## src/rtl/module_uart_rx.sv

```systemverilog
// rtl/module_uart_rx.sv - memory-mapped 8N1 UART receiver with mid-bit sampling and a small receive FIFO
module module_uart_rx #(
  parameter int CLKS_PER_BIT = 10416,
  parameter int FIFO_DEPTH   = 4
) (
  input  logic        clk_i,
  input  logic        rst_i,
  input  logic        rx_i,
  input  logic        we_proc_i,
  input  logic        re_proc_i,
  input  logic [31:0] addr_proc_i,
  input  logic [31:0] do_proc_i,
  output logic [31:0] do_proc_o,
  output logic        rx_avail_o
);

  localparam int TW = $clog2(CLKS_PER_BIT);
  localparam int PW = (FIFO_DEPTH > 1) ? $clog2(FIFO_DEPTH) : 1;
  localparam int CW = 4;
  localparam logic [TW-1:0] T_HALF   = TW'(CLKS_PER_BIT / 2 - 1);
  localparam logic [TW-1:0] T_LAST   = TW'(CLKS_PER_BIT - 1);
  localparam logic [CW-1:0] FULL_CNT = CW'(FIFO_DEPTH);
  localparam logic [PW-1:0] LAST_PTR = PW'(FIFO_DEPTH - 1);

  typedef enum logic [2:0] {
    S_IDLE,
    S_START,
    S_DATA,
    S_STOP,
    S_WAIT_HIGH
  } state_t;

  state_t          state, state_nx;
  logic [TW-1:0]   timer, timer_nx;
  logic [2:0]      bit_idx, bit_idx_nx;
  logic [7:0]      shift, shift_nx;
  logic            push_req, frame_bad;

  logic            rx_meta, rxs;
  logic            enable, overrun, frame_err;
  logic [7:0]      mem [FIFO_DEPTH];
  logic [PW-1:0]   wr_ptr, rd_ptr;
  logic [CW-1:0]   count;

  logic            ctrl_wr, pop, push, full, not_empty, set_overrun;
  logic [7:0]      head;
  logic            unused_bits;

  assign unused_bits = ^{addr_proc_i[31:3], addr_proc_i[1:0], do_proc_i[31:4], do_proc_i[1]};

  assign ctrl_wr     = we_proc_i & ~addr_proc_i[2];
  assign not_empty   = (count != '0);
  assign full        = (count == FULL_CNT);
  assign pop         = re_proc_i & addr_proc_i[2] & not_empty;
  // A pop on the same edge frees the slot, so a push into a full FIFO still succeeds.
  assign push        = push_req & (~full | pop);
  assign set_overrun = push_req & full & ~pop;

  always_comb begin
    state_nx   = state;
    timer_nx   = timer;
    bit_idx_nx = bit_idx;
    shift_nx   = shift;
    push_req   = 1'b0;
    frame_bad  = 1'b0;
    if (!enable) begin
      state_nx = S_IDLE;
      timer_nx = '0;
    end else begin
      case (state)
        S_IDLE: begin
          if (!rxs) begin
            state_nx = S_START;
            timer_nx = '0;
          end
        end
        S_START: begin
          if (timer == T_HALF) begin
            timer_nx   = '0;
            bit_idx_nx = '0;
            state_nx   = rxs ? S_IDLE : S_DATA;
          end else begin
            timer_nx = timer + 1'b1;
          end
        end
        S_DATA: begin
          if (timer == T_LAST) begin
            shift_nx   = {rxs, shift[7:1]};
            timer_nx   = '0;
            bit_idx_nx = bit_idx + 1'b1;
            if (bit_idx == 3'd7) state_nx = S_STOP;
          end else begin
            timer_nx = timer + 1'b1;
          end
        end
        S_STOP: begin
          if (timer == T_LAST) begin
            timer_nx = '0;
            if (rxs) begin
              push_req = 1'b1;
              state_nx = S_IDLE;
            end else begin
              frame_bad = 1'b1;
              state_nx  = S_WAIT_HIGH;
            end
          end else begin
            timer_nx = timer + 1'b1;
          end
        end
        S_WAIT_HIGH: begin
          if (rxs) state_nx = S_IDLE;
        end
        default: state_nx = S_IDLE;
      endcase
    end
  end

  always_ff @(posedge clk_i) begin
    if (rst_i) begin
      rx_meta   <= 1'b1;
      rxs       <= 1'b1;
      state     <= S_IDLE;
      timer     <= '0;
      bit_idx   <= '0;
      shift     <= '0;
      enable    <= 1'b0;
      overrun   <= 1'b0;
      frame_err <= 1'b0;
      wr_ptr    <= '0;
      rd_ptr    <= '0;
      count     <= '0;
    end else begin
      rx_meta <= rx_i;
      rxs     <= rx_meta;
      state   <= state_nx;
      timer   <= timer_nx;
      bit_idx <= bit_idx_nx;
      shift   <= shift_nx;
      if (ctrl_wr) enable <= do_proc_i[0];
      // Hardware set wins over a software clear in the same cycle.
      if (set_overrun)                   overrun <= 1'b1;
      else if (ctrl_wr && do_proc_i[2])  overrun <= 1'b0;
      if (frame_bad)                     frame_err <= 1'b1;
      else if (ctrl_wr && do_proc_i[3])  frame_err <= 1'b0;
      if (push) wr_ptr <= (wr_ptr == LAST_PTR) ? '0 : wr_ptr + 1'b1;
      if (pop)  rd_ptr <= (rd_ptr == LAST_PTR) ? '0 : rd_ptr + 1'b1;
      case ({push, pop})
        2'b10:   count <= count + 1'b1;
        2'b01:   count <= count - 1'b1;
        default: count <= count;
      endcase
    end
  end

  always_ff @(posedge clk_i) begin
    if (push) mem[wr_ptr] <= shift;
  end

  assign head       = not_empty ? mem[rd_ptr] : 8'h00;
  assign rx_avail_o = not_empty;
  assign do_proc_o  = addr_proc_i[2] ? {24'b0, head}
                                     : {25'b0, count[2:0], frame_err, overrun, not_empty, enable};

endmodule

```

## config.mk

```make
export PLATFORM = asap7
export DESIGN_NAME = module_uart_rx
export DESIGN_NICKNAME = d
export VERILOG_FILES = /design/src/rtl/module_uart_rx.sv
export SDC_FILE = /design/constraint.sdc
export NUM_CORES = 1
export LEC_CHECK = 0
export ABC_AREA = 0
export BUFFER_PORTS_ARGS = -buffer_cell BUFx2_ASAP7_75t_R
export CAP_MARGIN = 20
export CORE_AREA = 1 1 15 9.7
export CORNER = TC
export CTS_BUF_LIST = BUFx4_ASAP7_75t_R
export DETAILED_ROUTE_END_ITERATION = 16
export DIE_AREA = 0 0 16 10.7
export PLACE_DENSITY_LB_ADDON = 0.2
export SYNTH_ARGS = -nofsm -noshare
export SYNTH_HDL_FRONTEND = slang
export SYNTH_SLANG_ARGS = --single-unit
```

## constraint.sdc

```tcl
# times in ps, capacitances in fF
create_clock -name clk_i -period 960 [get_ports clk_i]
set_input_delay 144 -clock clk_i [delete_from_list [all_inputs] [get_ports clk_i]]
set_output_delay 144 -clock clk_i [all_outputs]
set_load 5 [all_outputs]
```

==> results of run 1 <==
[cells in the final DEF (no fill, tap or decap), drive strengths merged, types with 8 or more instances in the layout]
cell,synthesis,layout
DFFHQN,75,75
NAND2,69,69
INV,51,58
OA21,42,42
OA211,35,35
BUF,49,26
TIELO,1,24
AND3,22,22
AO21,19,19
OR3,15,15
AND2,14,14
OR4,12,12
NOR2,11,11
OR2,8,8
[per-stage QoR]
| step | instance area, µm² | cells |
|---|---|---|
| 2_1_floorplan | 58.8 | 486 |
| 3_3_place_gp | 56.9 | 516 |
| 3_5_place_dp | 56.9 | 516 |
| 4_1_cts | 58.3 | 532 |
| 5_1_grt | 58.3 | 532 |
| 6_report | 58.3 | 532 |
[final cells by class]
type | count | area, µm²
fillers | 617 | 58.3
inverters | 51 | 2.30
tie cells | 24 | 1.05
clock inverters | 7 | 0.539
flip-flops and latches | 75 | 21.9
repair buffers | 17 | 1.24
well taps | 62 | 1.81
clock buffers | 9 | 0.919
multi-input cells | 287 | 28.6
[how the worst max path moves through the flow]
| stage | cells after the start | slack, ps | end | from |
|---|---|---|---|---|
| after floorplan | 3 | 571 | do_proc_o[0] | addr_proc_i[2] |
| after global placement | 5 | 510 | do_proc_o[0] | flop |
| after detailed placement | 5 | 508 | do_proc_o[6] | flop |
| after CTS | 5 | 437 | do_proc_o[6] | flop |
| after global routing | 5 | 418 | do_proc_o[0] | flop |
| final | 5 | 438 | do_proc_o[0] | flop |
[worst reg2reg max path: stages, from the launching register on]
cell	delay [ps]
DFFHQNx1	76
OR3x1	54
OR5x1	59
OR4x1	101
NAND2x2	47
AND5x1	47
OA21x2	22
[per-layer routing]
layer	vias to the layer above	part of all wire	wire, µm	global-route usage
M7	-	0	0	0
M6	0	0	0	0
M5	0	0.023	24	0.0232
M4	27	0.083	85	0.0233
M3	181	0.40	405	0.128
M2	2102	0.50	508	0.203
M1	1525	-	-	-
[cells by family after synthesis]
kind of cell,Yosys count
fa+ha+maj,1
compound gates,113
xor+xnor,6
simple gates,167
other cells,1
buf+inv,100
flops,75
[report_power, final]
group	internal [mW]	switching [mW]	total [mW]	leakage, nW
sequential	0.0931	0.00128	0.0944	16.4
clock	0.0200	0.0345	0.0545	1.66
combinational	0.00483	0.0109	0.0158	39.2
total	0.118	0.0467	0.165	57.3
[registers in the layout, indices dropped and copies added, names as in the netlist, 2 cells and up, named ones only]
signal,count
count,4
mem,32
shift,8
bit_idx,3
wr_ptr,2
state,3
rd_ptr,2
timer,14
==> results.md, run 1 <==
* XOR/XNOR share of the synthesized area at 0.0167
* Postcts setup bufs at 0
* Crit path max-delay family: flip-flops
* PwrDens at 2820 nW/µm²
* Layout cell share with drive strength beyond 1 at 0.309
* Max-Slew Margin vs Limit at 0.200
* Syn Inst Count at 463
* Worst skew pair latency at 64 ps
* Ys flop type: DFFHQNx1
* Total Routing Usage GR at 0.0772
* TNS Setup at 0 ps
* Synth warnings at 1
* Simple-gate share of the synthesized area at 0.266
* Clock Sink Count at 75
* CP cell instances: NAND2x1, OA211x2, OA211x2, AO21x1, BUFx2
* CTS tree: built
* Synth top area cells: DFFHQNx1, NAND2x1, OA21x2, OA211x2, BUFx2
* Worst setup margin at 438 ps
* CP required at between 800 and 900 ps
* ANT cells at 0
* HPWL Detailed at 733 µm
* Status: finished clean
* Clock root buffer: BUFx4
* Adder-Cell Fraction of Synth Area at 0.00353
* Total CTS buffers at 9
* Largest family of logic cells by synthesized area: simple AND/OR/NAND/NOR gates
* Min-delay src: rx_meta
* Slowest cell on crit path: DFFHQNx1
* Htree depth at 3
* FF+latch count, synth at 75
* Hold depth at 1
* I/O pin total at 102
* Compound-Gate Fraction of Synth Area at 0.209
* Post-Place Setup Slack at 508 ps
* Maximum vdd drop at between 0.0008 and 0.0009 V
* Count leader, synth: DFFHQNx1
* Reg clk slew, reported paths at 27 ps
* Largest net degree at the start of global routing at 31
* RSZ-0062 raised after global routing: no
* Grt ovf at 0
* Hold slack at 44.8 ps
* Synth Cell Area at 57.8 µm²
* Vias per cell at 7.21
* Yosys cell types at 32
* Max_cap viols at 0
* Core Area at 117 µm²
* Setup violations, final at 0
* RePlAce Congestion at 0.542
* Worst hold path class: reg2reg
* Routed length per placed instance at 1.92 µm
* Mean Syn Cell Area at 0.125 µm²
* Die Y at 10.7 µm
* Worst Hold Path EP: rxs
* Worst r2r src: timer[0]
* Reg2Reg Setup Slack at ~540 ps
* Fin crit share at 0.544
* Initial Util at 0.496
* Worst-margin pin slew at 256 ps
* Post-synth top cells: DFFHQNx1, NAND2x1, INVx1
* Worst R2R End: bit_idx[2]
* CP Buf/Inv Count at 1
* Vias in the first global route at between 3000 and 4000
* Max incr delay on CP at 161 ps
* Minimum clock period at 522 ps
* CP max FO at 30
* Num rows at 31
* Max-slew violation count at 0
* Die area at 171 µm²
* Critical Path End Type: output port
* Final core utilization at 0.500
* CTS max path bufs at 2
* CP dominant cell by count: OA211x2
* Post-CTS Hold Buffers at 0
* Syn-to-layout area delta at 0.933%
* Total Nets Final at between 500 and 600
* Drt initial violations at 119
* Achievable Freq at around 1900 MHz
* Register area share after synthesis at 0.379
* Final Hold Viols at 0
* Async set-reset flop share out of synthesis at 0
* Chip Width at 16 µm
* Total power draw at ~0.16 mW
* Vias at 3835
* Residual DRC at 0
* Detailed Route WL at between 1 and 1.5 mm
* Setup CP Type: reg2out
* DR pass1 iterations at 3
* Cells on worst reg2reg path at 6
* CTS resizes at 0
* LEAKAGE at roughly 57 nW
* Max Clock Skew at 4.94 ps
* Top cell type's share of synthesized area at 0.379
* Crit start category: flop
* Dominant cell type by area after synthesis: DFFHQNx1
* First-pass GRT wire length at 1.68 mm
* Worst EP arrival at 378 ps
* IO buf count at 17
* Antenna viol nets, final at 0
No activity file was read; power rests on OpenSTA's default activity.
==> inputs of run 2 (changes only) <==
ABC_AREA = 1   (was 0)
CORE_AREA = 1 1 15.4 9.9   (was 1 1 15 9.7)
DIE_AREA = 0 0 16.4 10.9   (was 0 0 16 10.7)
clock period = 490 ps   (was 960 ps; I/O delays follow)
==> results.md, run 2 <==
* Total Routing Usage GR at 0.0797 (was 0.0772)
* IO buf count at 17 (unchanged)
* Postcts setup bufs at 0 (unchanged)
* Max FFs per register at 32 (unchanged)
* Worst-margin pin slew at 154 ps (was 256 ps)
* Final Hold Viols at 0 (unchanged)
* RePlAce Congestion at 0.541 (was 0.542)
* Die Y at 10.9 µm (was 10.7 µm)
* Worst EP arrival at 319 ps (was 378 ps)
* CP max FO at 9 (was 30)
* Worst hold path class: in2reg (was reg2reg)
* CP required at 417 ps (was 816 ps)
* Reg clk slew, reported paths at 27 ps (about the same)
* Achievable Freq at between 2000 and 3000 MHz
* Register area share after synthesis at 0.359 (was 0.379)
* Synth Cell Area at 61.0 µm² (was 57.8 µm²)
* Drt initial violations at 63 (was 119)
* Syn-to-layout area delta at 3.18% (was 0.933%)
* Num rows at 32 (was 31)
* Vias at 4095 (was 3835)
* Antenna viol nets, final at 0 (unchanged)
* CP dominant cell by count: AO21x1 (was OA211x2)
* Most common cell after layout, fill and taps aside: DFFHQNx1 (unchanged)
* LEAKAGE at 57.0 nW (was 57.3 nW)
* Critical Path End Type: output port (unchanged)
* CTS resizes at 0 (unchanged)
* Commonest non-fill, non-tap cells in the layout: DFFHQNx1, AO21x1, NAND2x1 (was DFFHQNx1, NAND2x1, INVx1)
* TNS Setup at 0 ps (unchanged)
* CTS tree: built (unchanged)
* Max incr delay on CP at 84 ps (was 161 ps)
* Async set-reset flop share out of synthesis at 0 (unchanged)
* First-pass GRT wire length at 1.81 mm (was 1.68 mm)
* Dominant cell type by area after synthesis: DFFHQNx1 (unchanged)
* Grt ovf at 0 (unchanged)
* FF+latch count, synth at 75 (unchanged)
* Crit path max-delay family: flip-flops (unchanged)
* Vias per cell at 7.25 (was 7.21)
* Clock root buffer: BUFx4 (unchanged)
* Crit start category: flop (unchanged)
* Largest Register: mem (unchanged)
* Residual DRC at 0 (unchanged)
* CP Buf/Inv Count at 2 (was 1)
* Largest net degree at the start of global routing at 31 (unchanged)
* ANT cells at 0 (unchanged)
* Slowest cell on crit path: DFFHQNx1 (unchanged)
* CP cell instances: INVx1, AO21x1, AO21x1, NAND2x1, AO22x1, BUFx2 (was NAND2x1, OA211x2, OA211x2, AO21x1, BUFx2)
* Core Area at 124 µm² (was 117 µm²)
* I/O pin total at 102 (unchanged)
* Count leader, synth: DFFHQNx1 (unchanged)
* Max_cap viols at 0 (unchanged)
* Initial Util at 0.492 (was 0.496)
* Placement Cell Area at 61.5 µm² (was 56.9 µm²)
* Post-synth top cells: DFFHQNx1, AO21x1, NAND2x1 (was DFFHQNx1, NAND2x1, INVx1)
* Ys flop type: DFFHQNx1 (unchanged)
* Post-CTS Hold Buffers at 0 (unchanged)
* Mean Syn Cell Area at 0.124 µm² (was 0.125 µm²)
* DR pass1 iterations at 4 (was 3)
* Final cell count without fillers at 565 (was 532)
* Layout cell share with drive strength beyond 1 at 0.188 (was 0.309)
* Setup CP Type: reg2out (unchanged)
* Top cell type's share of synthesized area at 0.359 (was 0.379)
* Max-slew violation count at 0 (unchanged)
* Finished Cell Area at 62.9 µm² (was 58.3 µm²)
* Vias in the first global route at 3661 (was 3498)
* Max Clock Skew at 5.03 ps (was 4.94 ps)
* RSZ-0062 raised after global routing: no (unchanged)
* Maximum vdd drop at 0.00176 V (was 0.000870 V)
* Syn Inst Count at 490 (was 463)
* Clock Sink Count at 75 (unchanged)
* Detailed Route WL at 1.11 mm (was 1.02 mm)
* Yosys cell types at 33 (was 32)
* Fin crit share at 0.800
* Cells after DPL at 549 (was 516)
* Minimum clock period at 392 ps
* Regs by FF count: mem (32), timer (14), shift (8) (unchanged)
* Worst skew pair latency at 65 ps (was 64 ps)
* HPWL Detailed at 868 µm (was 733 µm)
* Total CTS buffers at 9 (unchanged)
* PwrDens at 5270 nW/µm² (was 2820 nW/µm²)
* Synth warnings at 1 (unchanged)
* Chip Width at 16.4 µm (was 16 µm)
* Die area at 179 µm² (was 171 µm²)
* Status: finished clean (unchanged)
* CTS max path bufs at 2 (unchanged)
* Htree depth at 3 (unchanged)
* Setup violations, final at 0 (unchanged)
* Total Nets Final at 566 (was 535)
* Routed length per placed instance at 1.97 µm (was 1.92 µm)
* Synth top area cells: DFFHQNx1, AO21x1, OAI21x1, NAND2x1, BUFx2 (was DFFHQNx1, NAND2x1, OA21x2, OA211x2, BUFx2)
* Max-Slew Margin vs Limit at 0.518 (was 0.200)
run 2: cell types whose count changed after synthesis, moves of 7 or more:
cell     previous run  this run
AO21x1             19        67
AOI21x1             7        19
NAND2x1            68        44
NAND2x2             1         8
NOR2x1             11        33
OA211x2            35         9
OA21x2             42        10
OAI21x1             7        41
run 2: routing by layer:
metal | GRT usage | wire [µm] | vias to the layer above
M1 | - | - | 1601
M7 | 0 | 0 | -
M4 | 0.0292 | 128 | 27
M6 | 0 | 0 | 0
M3 | 0.125 | 451 | 250
M5 | 0.0176 | 21 | 0
M2 | 0.223 | 513 | 2217
run 2: cell type report:
cell class                      count  area (µm²)
Clock buffer                        9       0.919
Clock inverter                      7       0.539
Fill cell                         646        61.2
Inverter                           52        2.43
Multi-Input combinational cell    316        32.9
Sequential cell                    75        21.9
Tap cell                           64        1.87
Tie cell                           24        1.05
Timing Repair Buffer               18        1.33
run 2: cell families (layout without fill, tap and decap cells):
| family | after synthesis | after routing | synth area share |
|---|---|---|---|
| buffers and inverters | 98 | 86 | 0.101 |
| AO/OA/AOI/OAI | 155 | 155 | 0.269 |
| AND/OR/NAND/NOR | 156 | 156 | 0.257 |
| adder cells (fa/ha/maj) | 1 | 1 | 0.00335 |
| other | 1 | 24 | 0.000717 |
| XOR/XNOR | 4 | 4 | 0.0105 |
| flip-flops | 75 | 75 | 0.359 |
run 2: worst paths after layout:
check | start | to | slack (ps) | depth (start not counted)
setup / recovery | flop | do_proc_o[0] | 98 | 6
hold / removal | rx_i | rx_meta | 27 | 2
setup reg to reg | state[1] | mem[0][2] | 119 | 8
hold reg to reg | rx_meta | rxs | 45 | 1
run 2: per-stage QoR:
stage / utilization / setup WS (ps) / power, mW / hold slack [ps]
floorplan: - / 165 / 0.228 / 45.7
global placement: 0.495 / 135 / 0.232 / 46.5
detailed placement: 0.495 / 132 / 0.233 / 46.8
CTS: 0.507 / 95.8 / 0.334 / 26.3
global route: 0.507 / 83.0 / 0.341 / 23.3
finish: 0.507 / 97.9 / 0.332 / 26.9
run 2: power breakdown:
part           switching, mW  internal (mW)
clock                 0.0680         0.0391
combinational         0.0296         0.0116
sequential           0.00153          0.182
total                 0.0991          0.233
==> inputs of run 3 (changes only) <==
ABC_AREA = 0   (was 1)
CORE_AREA = 1 1 15 9.7   (was 1 1 15.4 9.9)
DIE_AREA = 0 0 16 10.7   (was 0 0 16.4 10.9)
clock period = 333 ps   (was 490 ps; I/O delays follow)
==> results.md, run 3 (synthesized netlist as in run 1, its figures left out) <==
* GR Util M2 at 0.218 (was 0.223)
* Initial Util at 0.496 (was 0.492)
* RePlAce Congestion at 0.546 (was 0.541)
* Worst setup margin at -12.9 ps (was 97.9 ps)
* Regs by FF count: mem (32), timer (14), shift (8) (unchanged)
* Htree depth at 3 (unchanged)
* Total Nets Final at 590 (was 566)
* Commonest non-fill, non-tap cells in the layout: DFFHQNx1, NAND2x1, BUFx3 (was DFFHQNx1, AO21x1, NAND2x1)
* TNS Setup at -81.4 ps (was 0 ps)
* DR pass1 iterations at 2 (was 4)
* PwrDens at 7610 nW/µm² (was 5270 nW/µm²)
* I/O pin total at 102 (unchanged)
* Vias in the first global route at 3678 (was 3661)
* Setup CP Type: reg2out (unchanged)
* HPWL Detailed at 797 µm (was 868 µm)
* Grt ovf at 0 (unchanged)
* Core Area at 117 µm² (was 124 µm²)
* Layout cell share with drive strength beyond 1 at 0.392 (was 0.188)
* Routed length per placed instance at 1.89 µm (was 1.97 µm)
* Drt initial violations at 150 (was 63)
* Maximum vdd drop at 0.00261 V (was 0.00176 V)
* Max_cap viols at 0 (unchanged)
* CP max FO at 30 (was 9)
* Worst hold path class: in2reg (unchanged)
* Total Routing Usage GR at 0.0812 (was 0.0797)
* Final Hold Viols at 0 (unchanged)
* RSZ-0062 raised after global routing: yes (was no)
* Worst EP arrival at 296 ps (was 319 ps)
* Num rows at 31 (was 32)
* Filler cell count at 615 (was 646)
* M4 usage at 0.0279 (was 0.0292)
* Most common cell after layout, fill and taps aside: DFFHQNx1 (unchanged)
* Crit path max-delay family: compound AO/OA/AOI/OAI gates (was flip-flops)
* CTS tree: built (unchanged)
* Fin crit share at 1.04
* Minimum clock period at 346 ps
* Largest Register: mem (unchanged)
* Largest net degree at the start of global routing at 31 (unchanged)
* Max-Slew Margin vs Limit at 0.499 (was 0.518)
* Grt M3 use at 0.132 (was 0.125)
* Global route hottest layer: M2 (unchanged)
* CP required at 283 ps (was 417 ps)
* Clock Sink Count at 75 (unchanged)
* Die Y at 10.7 µm (was 10.9 µm)
* Crit start category: flop (unchanged)
* Hold slack at 7.14 ps (was 26.9 ps)
* Critical Path End Type: output port (unchanged)
* Antenna viol nets, final at 0 (unchanged)
* Residual DRC at 0 (unchanged)
* Reg clk slew, reported paths at 25 ps (was 27 ps)
* Max Clock Skew at 3.95 ps (was 5.03 ps)
* ANT cells at 0 (unchanged)
* Setup violations, final at 13 (was 0)
* Max-slew violation count at 0 (unchanged)
* Detailed Route WL at 1.11 mm (about the same)
* CP cell instances: BUFx10, NAND2x1, OA211x2, OA211x2, AO21x1, BUFx3 (was INVx1, AO21x1, AO21x1, NAND2x1, AO22x1, BUFx2)
* Vias per cell at 6.97 (was 7.25)
* Chip Width at 16 µm (was 16.4 µm)
* Clock root buffer: BUFx4 (unchanged)
* IO buf count at 17 (unchanged)
* Worst-margin pin slew at 160 ps (was 154 ps)
* Worst skew pair latency at 63 ps (was 65 ps)
* Failing checks: setup timing
* Die area at 171 µm² (was 179 µm²)
* Status: finished with violations (was finished clean)
* Total CTS buffers at 9 (unchanged)
* LEAKAGE at 71.0 nW (was 57.0 nW)
* Total power draw at 0.487 mW (was 0.332 mW)
* Vias at 4091 (was 4095)
* Max FFs per register at 32 (unchanged)
* Syn-to-layout area delta at 10.8% (was 3.18%)
* Achievable Freq at 2890 MHz
* Post-CTS Hold Buffers at 0 (unchanged)
* First-pass GRT wire length at 1.77 mm (was 1.81 mm)
* Slowest cell on crit path: DFFHQNx1 (unchanged)
* CP Buf/Inv Count at 2 (unchanged)
* Max incr delay on CP at 57 ps (was 84 ps)
* CTS max path bufs at 2 (unchanged)
* CP dominant cell by count: OA211x2 (was AO21x1)
## run 3: cell count changes in the layout (fill, tap and decap cells not counted), sizes merged, moves of 9 or more
cell   delta
NOR2     -28
OA21     +32
NAND2    +17
OAI21    -34
AND3      +9
BUF      +55
AOI21    -12
OA211    +26
AO21     -48
## run 3: worst paths after layout
check	from	endpoint	slack (ps)	cells past startpoint
setup / recovery	flop	do_proc_o[4]	-13	6
hold / removal	rx_i	rx_meta	7	2
setup reg to reg	timer[0]	count[2]	-13	10
hold reg to reg	rx_meta	rxs	46	1
## run 3: per-stage QoR
stage                     std cells  setup slack, ps  area (µm²)  utilization
after floorplan                 486            -44.4        58.8            -
after global routing            587            -22.4        64.0        0.549
final                           587            -12.9        64.0        0.549
after global placement          562            -13.7        61.1        0.524
after detailed placement        562            -14.0        61.1        0.524
after CTS                       584            -9.43        63.3        0.543
## run 3: timing repair
item                                    CTS  global route
endpoints found under the setup margin   32            38
cloned                                    1             0
resized for setup                         9             8
pin swaps                                 8             6
setup buffers                             5             3
## run 3: worst register-to-register path, stage delays in order (launching register included)
cell and delay (ps):
DFFHQNx1 55, OR3x1 40, OR5x1 47, OR3x1 36, NAND2x1 19, INVx2 13
FAx1 32, INVx1 19, AO21x1 24, OA211x2 34, OA21x2 24
## run 3: power breakdown
group | switching, mW | internal, mW | leakage, nW
Sequential | 0.00137 | 0.268 | 16.4
Combinational | 0.0365 | 0.0201 | 52.9
Clock | 0.0984 | 0.0623 | 1.76
Total | 0.136 | 0.351 | 71.0
## run 3: area by class of cell
type	instances	area (µm²)	area share
multi-input cells	287	28.8	0.450
repair buffers	72	6.59	0.103
inverters	51	2.35	0.0367
clock inverters	6	0.496	0.00774
tie cells	24	1.05	0.0164
well taps	62	1.81	0.0282
clock buffers	10	1.02	0.0159
flip-flops and latches	75	21.9	0.342
## run 3: per-layer routing
layer,routed length (µm),vias up
M1,-,1635
M2,526,2206
M3,442,226
M4,118,24
M5,22,0
M6,0,0
M7,0,-
